`src/rtl/sng_pkg.sv`:
```
// Shared types and helpers for the stochastic number generator array.
// Tap masks are for a shift-left Fibonacci LFSR whose feedback enters bit 0.
package sng_pkg;

  typedef enum logic {IDLE, RUN} sng_state_e;

  // Maximal-length feedback masks; bit (t-1) set for tap t.
  function automatic logic [15:0] lfsr_taps(input int w);
    logic [15:0] m;
    case (w)
      3:       m = 16'h0006;
      4:       m = 16'h000C;
      5:       m = 16'h0014;
      6:       m = 16'h0030;
      7:       m = 16'h0060;
      8:       m = 16'h00B8;
      9:       m = 16'h0110;
      10:      m = 16'h0240;
      11:      m = 16'h0500;
      12:      m = 16'h0829;
      13:      m = 16'h100D;
      14:      m = 16'h2015;
      15:      m = 16'h6000;
      16:      m = 16'hD008;
      default: m = 16'h000C;
    endcase
    return m;
  endfunction

  // Rotate the low w bits of v left by c; bits at or above w come back zero.
  function automatic logic [15:0] rotl(input logic [15:0] v, input int w, input int c);
    logic [15:0] r;
    logic [3:0]  idx;
    r = '0;
    for (int i = 0; i < 16; i++) begin
      if (i < w) begin
        idx    = 4'((i + c) % w);
        r[idx] = v[4'(i)];
      end
    end
    return r;
  endfunction

endpackage

```
`src/rtl/sng_lfsr.sv`:
```
// W-bit maximal-length Fibonacci LFSR; loads SEED on reset or i_load, steps on i_en.
module sng_lfsr import sng_pkg::*; #(
  parameter int             W    = 4,
  parameter logic [W-1:0]   SEED = W'(1)
) (
  input  logic         i_clk_sng,
  input  logic         i_rst_sng,
  input  logic         i_load,
  input  logic         i_en,
  output logic [W-1:0] o_lfsr
);

  localparam logic [15:0]  TAPS_ALL = lfsr_taps(W);
  localparam logic [W-1:0] TAPS     = TAPS_ALL[W-1:0];

  always_ff @(posedge i_clk_sng) begin
    if (i_rst_sng || i_load) begin
      o_lfsr <= SEED;
    end else if (i_en) begin
      o_lfsr <= {o_lfsr[W-2:0], ^(o_lfsr & TAPS)};
    end
  end

endmodule

```
`src/rtl/sng_array.sv`:
```
// N-channel stochastic number generator: one registered bit per channel per RUN cycle,
// STREAM_LEN cycles per stream, abortable; all outputs registered.
module sng_array import sng_pkg::*; #(
  parameter int           W          = 4,
  parameter int           N          = 4,
  parameter int           STREAM_LEN = 2**W - 1,
  parameter logic [W-1:0] SEED       = W'(1)
) (
  input  logic           i_clk_sng,
  input  logic           i_rst_sng,
  input  logic [N*W-1:0] i_x_bn,
  input  logic           i_mode_bp,
  input  logic           i_start_sng,
  input  logic           i_stop_sng,
  output logic [N-1:0]   o_sn_bits,
  output logic           o_sn_valid,
  output logic           o_done,
  output logic           o_busy
);

  localparam int            CW   = $clog2(STREAM_LEN + 1);
  localparam logic [CW-1:0] LAST = CW'(STREAM_LEN - 1);

  sng_state_e     state, state_nxt;
  logic           load, run, last, emit;
  logic [CW-1:0]  cnt;
  logic [N*W-1:0] x_q;
  logic           mode_q;
  logic [W-1:0]   lfsr;
  logic [15:0]    lfsr_ext;
  logic [N-1:0]   cmp;

  assign last = (cnt == LAST);
  assign emit = run && !i_stop_sng;

  always_ff @(posedge i_clk_sng) begin
    if (i_rst_sng) state <= IDLE;
    else           state <= state_nxt;
  end

  always_comb begin
    state_nxt = state;
    load      = 1'b0;
    run       = 1'b0;
    case (state)
      IDLE: begin
        if (i_start_sng && !i_stop_sng) begin
          state_nxt = RUN;
          load      = 1'b1;
        end
      end
      RUN: begin
        run = 1'b1;
        if (i_stop_sng || last) state_nxt = IDLE;
      end
      default: state_nxt = IDLE;
    endcase
  end

  always_ff @(posedge i_clk_sng) begin
    if (i_rst_sng) begin
      x_q        <= '0;
      mode_q     <= 1'b0;
      cnt        <= '0;
      o_sn_bits  <= '0;
      o_sn_valid <= 1'b0;
      o_done     <= 1'b0;
    end else begin
      o_sn_valid <= emit;
      o_sn_bits  <= emit ? cmp : '0;
      o_done     <= emit && last;
      if (load) begin
        x_q    <= i_x_bn;
        mode_q <= i_mode_bp;
        cnt    <= '0;
      end else if (run) begin
        cnt <= cnt + CW'(1);
      end
    end
  end

  assign o_busy = (state == RUN);

  sng_lfsr #(.W(W), .SEED(SEED)) u_lfsr (
    .i_clk_sng (i_clk_sng),
    .i_rst_sng (i_rst_sng),
    .i_load    (load),
    .i_en      (run),
    .o_lfsr    (lfsr)
  );

  always_comb begin
    lfsr_ext         = '0;
    lfsr_ext[W-1:0]  = lfsr;
  end

  // Bipolar offset (flip the sign bit) maps two's-complement x onto 0..2**W-1.
  for (genvar c = 0; c < N; c++) begin : g_ch
    logic [W-1:0] xc, xu;
    logic [15:0]  xu_ext, rot;
    assign xc  = x_q[c*W +: W];
    assign xu  = mode_q ? {~xc[W-1], xc[W-2:0]} : xc;
    assign rot = rotl(lfsr_ext, W, c);
    always_comb begin
      xu_ext        = '0;
      xu_ext[W-1:0] = xu;
    end
    assign cmp[c] = (rot <= xu_ext) && (xu_ext != '0);
  end

endmodule

```
`config.mk`:
```
export PLATFORM = asap7
export DESIGN_NAME = sng_array
export DESIGN_NICKNAME = d
export VERILOG_FILES = /design/src/rtl/sng_pkg.sv /design/src/rtl/sng_lfsr.sv /design/src/rtl/sng_array.sv
export SDC_FILE = /design/constraint.sdc
export NUM_CORES = 1
export LEC_CHECK = 0
export BUFFER_PORTS_ARGS = -buffer_cell BUFx4_ASAP7_75t_R
export CORE_UTILIZATION = 55
export CORNER = TC
export CTS_CLUSTER_DIAMETER = 20
export CTS_CLUSTER_SIZE = 30
export DETAILED_ROUTE_END_ITERATION = 6
export GPL_TIMING_DRIVEN = 0
export PLACE_DENSITY_LB_ADDON = 0.15
export SETUP_SLACK_MARGIN = 20.0
export SYNTH_ARGS = -nofsm -noshare
export SYNTH_HDL_FRONTEND = slang
export SYNTH_SLANG_ARGS = --single-unit
```
`constraint.sdc`:
```
# times in ps, capacitances in fF
create_clock -name i_clk_sng -period 280 [get_ports i_clk_sng]
set_input_delay 56 -clock i_clk_sng [delete_from_list [all_inputs] [get_ports i_clk_sng]]
set_output_delay 56 -clock i_clk_sng [all_outputs]
set_load 10 [all_outputs]
```
==> reports/metrics.sh, run 1 <==
STATUS='complete, no violations'
DETAIL-ROUTE-ANTENNA-NETS=0
GRT_USAGE_PCT=7.20
FP.DIEH_UM=8.14
FIRSTDRTPASSITERS=2
GRT_START_MAX_NET_PINS=11
WIRELENGTH_UM=349
SYNTH_AREA_PER_CELL_UM2=0.140
MAX_SLEW_MARGIN_VS_LIMIT_PCT=80.9
PORTBUFFERS=27
REMAINING_OVERFLOW_GRT=0
FINALWORSTPATHREQUIREDPERIOD_PS=239
POSTSYNTH.ASYNCRESETSHARE_PCT=0
DRV.MAX_CAP_VIOLATION_COUNT=0
POST_CTS.REPAIR.SETUP_BUFFERS=0
VIASPERCELL=6.20
TOTALNEGATIVESETUPSLACK_PS=0
WORST_HOLD_PATH_TYPE='in -> reg'
PLACED_INSTANCE_COUNT=219
DRT_FIRST_ITER_VIOLATIONS=23
CTS-BUFFERS-INSERTED=5
FIN_NETS=203
EFFECTIVE_UTILIZATION_AT_FLOORPLAN_PCT=57.3
SYNTH.TOP_CELLS.BY_COUNT='DFFHQNx1, INVx1, AO22x1'
GP_CONGESTION=0.473
CRIT_TYPE='reg -> out'
YOSYS_REGISTER_BITS=32
GRT_PASS1_WL_UM=607
NUMBER_OF_MAX_SLEW_VIOLATIONS_IN_THE_FINAL_REPORT=0
DESIGN_AREA_UM2=25.5
SETUP_CRIT_END_KIND='output port'
GRT_SETUP_UNREPAIRED='no'
AREAGROWTHSYNTHTOFINISH_PCT=22.6
WORST_SLEW_PIN_SLEW_PS=61.2
SYNTH_AREA_UM2=20.8
SYNTH_NETS=169
CLOCKBUFFERDEPTH=2
WORST_IR_DROP_VDD_mV=3.01
HOLD_VIOLATIONS=0
CLK_PIN_SLEW_WORST_PATHS_PS=29
TIMING.FINAL.CRIT_SHARE_PCT=85.4
SYNTH.LARGEST_AREA_CELL='DFFHQNx1'
TOTAL_INSERTED_ANTENNA_CELLS=0
LEAKAGE_nW=23.0
POST_ROUTE_CELLS_DRIVE_ABOVE_1_SHARE_PCT=42.1
HTREEDEPTH=2
SYNTH_TOP_FLOP_CELL='DFFHQNx1'
FINALSETUPVIOLATIONS=0
SYNTH.DISTINCT_CELLS=26
VIAS_IN_THE_FIRST_GLOBAL_ROUTE=1476
SEQUENTIAL_FRACTION_OF_THE_SYNTHESIS_AREA_PCT=44.9
DPL.HPWL_UM=275
NUMBER_OF_HOLD_REPAIR_BUFFERS_ADDED_AT_THE_CTS_STAGE=0
DPL-INSTANCE-AREA_UM2=24.8
CTS.ROOT.BUFFER_CELL='BUFx2'
WORST-PATH-MAX-FANOUT=10
BIGGEST_AREA_CONTRIBUTORS_IN_THE_SYNTHESIZED_NETLIST='DFFHQNx1, AO22x1, AO22x2'
STD_CELL_ROWS=22
FLOORPLAN.CORE_AREA_UM2=36.2
TOP_LEVEL_PORTS=28
DIE_W_UM=8.14
REPORT.POWER.TOTAL_uW=263
DIEAREA_UM2=66.3
FINAL_CORE_UTILIZATION_PCT=70.2
SETUP.WORST_PATH.START_CLASS='flop'
INSERTION_DELAY_PS=51
YOSYS_SYNTHESIS_WARNING_COUNT=1
POST_SYNTH_INST_COUNT=148
REQUIRED_PS=224
NUMBER_OF_REMAINING_DRC_ERRORS=0
WORST-ENDPOINT-ARRIVAL_PS=183
ROUTE.VIAS.TOTAL=1407
POWER_DENSITY_nW_PER_UM2=10300
FMAX_GHz=4.18
ROUTEDWLPERCELL_UM=1.54
CLOCK-SKEW-FINAL_PS=4.61
LAYOUTNONFILLERINSTCOUNT=227
SYNTH.TOP_CELL.AREA_SHARE_PCT=44.9
CTS_TREE='done'
CTS.SINKS=32
==> power breakdown <==
group | switching, mW | internal, mW | total, mW
Combinational | 0.0179 | 0.0236 | 0.0415
Clock | 0.0431 | 0.0315 | 0.0747
Sequential | 0.00483 | 0.142 | 0.147
Total | 0.0658 | 0.197 | 0.263
==> what timing repair did <==
| action | 4_1_cts | 5_1_grt |
|---|---|---|
| cloned | 0 | 0 |
| endpoints found under the setup margin | 1 | 1 |
| resized for setup | 1 | 1 |
==> path summary, 6_finish.rpt <==
| check | startpoint | endpoint | slack (ps) | depth (start not counted) |
|---|---|---|---|---|
| worst max-delay path | o_busy | o_busy | 41 | 3 |
| worst min-delay path | i_x_bn[11] | x_q[11] | 30 | 2 |
| worst max register to register | o_busy | cnt[3] | 70 | 5 |
| worst min register to register | x_q[8] | x_q[8] | 67 | 2 |
==> cells in the final DEF, fill, tap and decap left out, types with 3 or more instances in the layout <==
cell      netlist  routed
AND2x2          3       3
AND3x1          5       5
AO21x1          4       4
AO22x1         13      13
AO22x2         10      10
AOI22x1         4       4
BUFx2           3      10
BUFx4           0      26
DFFHQNx1       32      32
INVx1          32      31
NAND2x1         9       9
NOR2x1          3       3
OA211x2         7       7
XOR2x2          6       6
==> cell families (layout without fill, tap and decap cells) <==
kind of cell    count (synthesis)  after routing  synth area share (%)
compound gates                 45             45                  29.1
buf+inv                        39             74                  9.76
flops                          32             32                  44.9
simple gates                   25             25                  10.7
xor+xnor                        7              7                  5.41
==> flip-flops by register name, indices dropped and copies added, names as in the netlist <==
signal	flops
u_lfsr.o_lfsr	4
x_q	16
o_busy	1
o_done	1
mode_q	1
o_sn_bits	4
cnt	4
o_sn_valid	1
==> per-stage QoR <==
stage | hold slack (ps) | setup slack (ps)
after floorplan | 64.6 | 76.9
after global placement | 68.1 | 58.1
after detailed placement | 68.1 | 57.3
after CTS | 28.7 | 24.1
after global routing | 25.8 | 32.7
final | 29.7 | 41.0
==> metal layers <==
| layer | GRT usage, % | up-vias | share of wire (%) | routed length [um] |
|---|---|---|---|---|
| M1 | - | 571 | - | - |
| M2 | 13.7 | 728 | 35 | 122 |
| M3 | 14.5 | 86 | 50 | 174 |
| M4 | 3.28 | 22 | 8.6 | 30 |
| M5 | 3.96 | 0 | 6.3 | 22 |
| M6 | 0 | 0 | 0 | 0 |
| M7 | 0 | - | 0 | 0 |
==> critical path, cell delays in order (launching register included) <==
cell and delay [ps]:
DFFHQNx1 57, BUFx6f 26, INVx2 18, BUFx4f 31
==> cell type report <==
cell class / instances / area [um2]
buffer: 6 / 0.539
clock buffer: 8 / 0.627
fill: 205 / 10.8
inverter: 33 / 1.50
multi-input combinational: 77 / 9.40
sequential: 32 / 9.33
tap: 44 / 1.28
timing repair buffer: 27 / 2.77
(Power assumes the default switching activity.)
==> run 2: changes to the inputs <==
CTS_BUF_LIST = BUFx16f_ASAP7_75t_R   (was unset)
HOLD_SLACK_MARGIN = 6.0   (was unset)
==> reports/metrics.sh, run 2 (same netlist as run 1, synthesis figures left out) <==
TOP_LIBRARY_CELLS_BY_USAGE_IN_THE_LAYOUT_FILL_AND_TAPS_ASIDE='INVx1, DFFHQNx1, BUFx4'
VIASPERCELL=6.14
STARTPOINT='o_busy'
WORST_IR_DROP_VDD_mV=5.71
WORST-PATH-MAX-FANOUT=10
MAX_SLEW_MARGIN_VS_LIMIT_PCT=80.7
AREAGROWTHSYNTHTOFINISH_PCT=27.9
PLACED_INSTANCE_COUNT=219
REGMOSTFLOPS='x_q'
REQUIRED_PS=224
FIN_NETS=203
HOLD_VIOLATIONS=0
POWER_DENSITY_nW_PER_UM2=14000
INSERTION_DELAY_PS=40
NUMBER_OF_HOLD_REPAIR_BUFFERS_ADDED_AT_THE_CTS_STAGE=0
R2R_SETUP_SLACK_PS=72
FP.DIEH_UM=8.14
GRT_USAGE_PCT=7.26
ROUTEDWLPERCELL_UM=1.55
DIE_W_UM=8.14
TIMING.FINAL.CRIT_SHARE_PCT=87.3
CRIT_PATH_TOP_DELAY_CELL='DFFHQNx1'
GP_CONGESTION=0.473
LEAKAGE_nW=24.9
DRV.MAX_CAP_VIOLATION_COUNT=0
REMAINING_OVERFLOW_GRT=0
NUMBER_OF_REMAINING_DRC_ERRORS=0
DPL.HPWL_UM=275
DRT_FIRST_ITER_VIOLATIONS=26
PORTBUFFERS=27
FINAL_COMMON_CELL='INVx1'
WORST_SLEW_PIN_SLEW_PS=61.9
SETUP.WORST_PATH.START_CLASS='flop'
CRIT_TYPE='reg -> out'
DETAIL-ROUTE-ANTENNA-NETS=0
SETUP_CRIT_END_KIND='output port'
STATUS='complete, no violations'
SETUP.WORST_PATH.END='o_busy'
CLOCKBUFFERDEPTH=2
WORST-ENDPOINT-ARRIVAL_PS=189
HTREEDEPTH=2
GRT_START_MAX_NET_PINS=11
FIRSTDRTPASSITERS=2
TIMING.CRITICAL_PATH.CELLS='BUFx6f, INVx1, BUFx4'
STD_CELL_ROWS=22
POST_CTS.REPAIR.SETUP_BUFFERS=0
WORST_R2R_ENDPOINT='cnt[3]'
CLK_PIN_SLEW_WORST_PATHS_PS=10
ROUTE.VIAS.TOTAL=1394
CTS-BUFFERS-INSERTED=5
GRT_SETUP_UNREPAIRED='no'
LARGEST_REGISTER_FF_COUNT=16
EFFECTIVE_UTILIZATION_AT_FLOORPLAN_PCT=57.3
NUMBER_OF_MAX_SLEW_VIOLATIONS_IN_THE_FINAL_REPORT=0
FMAX_GHz=4.09
WORST_HOLD_PATH_TYPE='in -> reg'
CTS_RESIZED=0
DIEAREA_UM2=66.3
FINALWORSTPATHREQUIREDPERIOD_PS=245
POST_ROUTE_CELLS_DRIVE_ABOVE_1_SHARE_PCT=40.4
CTS_TREE='done'
FINALSETUPVIOLATIONS=0
LAYOUT.FILLER_CELLS=193
LAYOUTNONFILLERINSTCOUNT=227
VIAS_IN_THE_FIRST_GLOBAL_ROUTE=1508
TOP_LEVEL_PORTS=28
TOTALNEGATIVESETUPSLACK_PS=0
REGTOREGSTARTPOINT='o_busy'
WORST-R2R-CELL-COUNT=5
MIN_DELAY_PATH_DEPTH=2
CTS.SINKS=32
CTS.ROOT.BUFFER_CELL='BUFx16f'
FLOORPLAN.CORE_AREA_UM2=36.2
CLOCK-SKEW-FINAL_PS=2.13
CPPEAKSTAGEDELAY_PS=51
GRT_PASS1_WL_UM=610
WIRELENGTH_UM=351
TOTAL_INSERTED_ANTENNA_CELLS=0
-- run 2: area by class of cell --
class / count / area, um2 / share of cell area [%]
buffer: 6 / 0.539 / 2.03
clock buffer: 5 / 1.60 / 6.04
timing repair buffer: 27 / 2.76 / 10.4
clock inverter: 3 / 0.146 / 0.549
inverter: 33 / 1.49 / 5.60
tap: 44 / 1.28 / 4.83
multi-input combinational: 77 / 9.40 / 35.4
sequential: 32 / 9.33 / 35.1
-- run 2: critical path, delay by kind of cell, from the launching register on --
| family | cells | cell delay [ps] |
|---|---|---|
| buffers and inverters | 3 | 97 |
| flip-flops | 1 | 51 |
-- run 2: metal layers --
layer | routed length [um] | track usage (%) | share of wire, %
M7 | 0 | 0 | 0
M3 | 176 | 14.5 | 50
M4 | 27 | 3.47 | 7.7
M6 | 0 | 0 | 0
M5 | 20 | 3.57 | 5.7
M2 | 126 | 14.1 | 36
-- run 2: metrics by stage --
step	utilization (%)	worst slack, ps	instance area (um2)	power, mW	hold WS, ps
2_1_floorplan	-	76.9	20.8	0.182	64.6
3_3_place_gp	68.4	58.1	24.8	0.193	68.1
3_5_place_dp	68.4	57.3	24.8	0.194	68.1
4_1_cts	73.3	35.1	26.6	0.374	47.2
5_1_grt	73.3	28.7	26.6	0.381	45.9
6_report	73.3	35.4	26.6	0.372	47.2
-- run 2: worst min-delay path by stage --
stage / startpoint / endpoint / slack (ps)
5_1_grt: i_x_bn[9] / x_q[9] / 46
2_1_floorplan: i_x_bn[11] / x_q[11] / 65
6_report: i_x_bn[0] / x_q[0] / 47
4_1_cts: i_x_bn[11] / x_q[11] / 47
3_3_place_gp: cnt[1] / cnt[1] / 68
3_5_place_dp: x_q[8] / x_q[8] / 68
-- run 2: power by group --
group / internal [mW] / switching [mW] / leakage [nW] / total (mW)
sequential: 0.145 / 0.00483 / 7.08 / 0.150
combinational: 0.0236 / 0.0179 / 15.2 / 0.0415
clock: 0.125 / 0.0563 / 2.66 / 0.181
total: 0.293 / 0.0791 / 24.9 / 0.372
==> run 3: changes to the inputs <==
CORE_UTILIZATION = 49   (was 55)
==> reports/metrics.sh, run 3 (same netlist as run 1, synthesis figures left out) <==
STATUS='complete, no violations'
NUMBER_OF_MAX_SLEW_VIOLATIONS_IN_THE_FINAL_REPORT=0
ROUTEDWLPERCELL_UM=1.62
NUMBER_OF_REMAINING_DRC_ERRORS=0
TOP_LIBRARY_CELLS_BY_USAGE_IN_THE_LAYOUT_FILL_AND_TAPS_ASIDE='INVx1, DFFHQNx1, BUFx4'
POST_CTS.REPAIR.SETUP_BUFFERS=0
REPORT.POWER.TOTAL_uW=374
CTS_RESIZED=0
NUMBER_OF_HOLD_REPAIR_BUFFERS_ADDED_AT_THE_CTS_STAGE=0
FIRSTDRTPASSITERS=2
LAYOUT.FILLER_CELLS=202
LEAKAGE_nW=24.9
GRTUSAGEM3_PCT=15.4
FLOORPLAN.CORE_AREA_UM2=40.2
GRT_MOST_USED_LAYER='M3'
DESIGN_AREA_UM2=26.6
DRV.MAX_CAP_VIOLATION_COUNT=0
SETUP_CRIT_END_KIND='output port'
CRIT_TYPE='reg -> out'
HTREEDEPTH=2
FIN_NETS=203
DRT_FIRST_ITER_VIOLATIONS=18
EFFECTIVE_UTILIZATION_AT_FLOORPLAN_PCT=51.6
WL_M4_UM=26
REQUIRED_PS=224
WORST_IR_DROP_VDD_mV=6.23
WORST-ENDPOINT-ARRIVAL_PS=190
TOTAL_INSERTED_ANTENNA_CELLS=0
CRIT_PATH_TOP_DELAY_CELL='DFFHQNx1'
ROUTE.VIAS.TOTAL=1397
CTS.SINKS=32
FINALWORSTSETUPSLACK_PS=33.7
DPL.HPWL_UM=284
REGMOSTFLOPS='x_q'
CRIT_FAMILY='buffers and inverters'
FINAL_CORE_UTILIZATION_PCT=66.1
TOTALNEGATIVESETUPSLACK_PS=0
WORST-PATH-MAX-FANOUT=10
FINAL_COMMON_CELL='INVx1'
GRT_START_MAX_NET_PINS=11
AREAGROWTHSYNTHTOFINISH_PCT=28.2
POST_ROUTE_CELLS_DRIVE_ABOVE_1_SHARE_PCT=40.4
GP_CONGESTION=0.491
STD_CELL_ROWS=23
DETAIL-ROUTE-ANTENNA-NETS=0
PORTBUFFERS=27
TIMING.FINAL.CRIT_SHARE_PCT=88.0
FMAX_GHz=4.06
CLOCK-SKEW-FINAL_PS=1.82
GRT_USAGE_PCT=7.13
WL_M3_UM=193
CP.BUFFERS_INVERTERS=3
FINALWORSTPATHREQUIREDPERIOD_PS=246
LARGEST_REGISTER_FF_COUNT=16
VIASPERCELL=6.10
POWER_DENSITY_nW_PER_UM2=14100
HOLD_VIOLATIONS=0
WIRELENGTH_UM=372
GRT_SETUP_UNREPAIRED='no'
FINALHOLDWORSTSLACK_PS=47.1
CTS-BUFFERS-INSERTED=5
FINAL-SEQ-AREA_UM2=9.33
PLACEMENT.SETUP.WORST_SLACK_PS=54.4
GRT_USE_M4_PCT=3.10
SETUP.WORST_PATH.START_CLASS='flop'
PLACED_INSTANCE_COUNT=221
TIMING.CRITICAL_PATH.CELLS='BUFx6f, INVx1, BUFx4'
CLOCKBUFFERDEPTH=2
DIE_W_UM=8.51
R2R_SETUP_SLACK_PS=71
FP.DIEH_UM=8.51
CTS_TREE='done'
WORST_SLEW_PIN_SLEW_PS=63.0
CTS.ROOT.BUFFER_CELL='BUFx16f'
DIEAREA_UM2=72.4
WIRELENGTH_M2_UM=132
TOP_LEVEL_PORTS=28
DPL-INSTANCE-AREA_UM2=24.9
USE_M2_PCT=13.2
VIAS_IN_THE_FIRST_GLOBAL_ROUTE=1407
WORST_HOLD_PATH_TYPE='in -> reg'
CPPEAKSTAGEDELAY_PS=51
MAX_SLEW_MARGIN_VS_LIMIT_PCT=80.3
CLK_PIN_SLEW_WORST_PATHS_PS=10
GRT_PASS1_WL_UM=616
LAYOUTNONFILLERINSTCOUNT=229
MULTIINPUTGATEAREA_UM2=9.40
INSERTION_DELAY_PS=39
REMAINING_OVERFLOW_GRT=0
FINALSETUPVIOLATIONS=0
==> run 3: path summary, 6_finish.rpt <==
check,startpoint,to,cells past startpoint
max,o_busy,o_busy,3
min,i_x_bn[14],x_q[14],2
max reg2reg,o_busy,cnt[3],5
min reg2reg,x_q[12],x_q[12],2
==> run 3: metal layers <==
layer	up-vias	share of wire [%]
M7	-	0
M6	0	0
M5	0	5.4
M4	24	7.0
M3	59	52
M2	743	35
M1	571	-
==> run 3: worst register-to-register path, stage by stage, from the launching register on <==
cell and delay, ps:
DFFHQNx1 51, BUFx6f 25, OR3x1 40, OR2x2 30, XOR2x2 33, AND2x2 19
==> run 3: final cells by class <==
class	instances	area share (%)
buffer	6	2.03
inverter	33	5.59
sequential	32	35.1
multi-input combinational	77	35.3
tap	46	5.04
clock inverter	3	0.548
clock buffer	5	6.03
timing repair buffer	27	10.4
==> run 3: where the power goes <==
| group | internal, mW | switching [mW] |
|---|---|---|
| logic | 0.0236 | 0.0181 |
| registers | 0.145 | 0.00483 |
| clock network | 0.125 | 0.0580 |
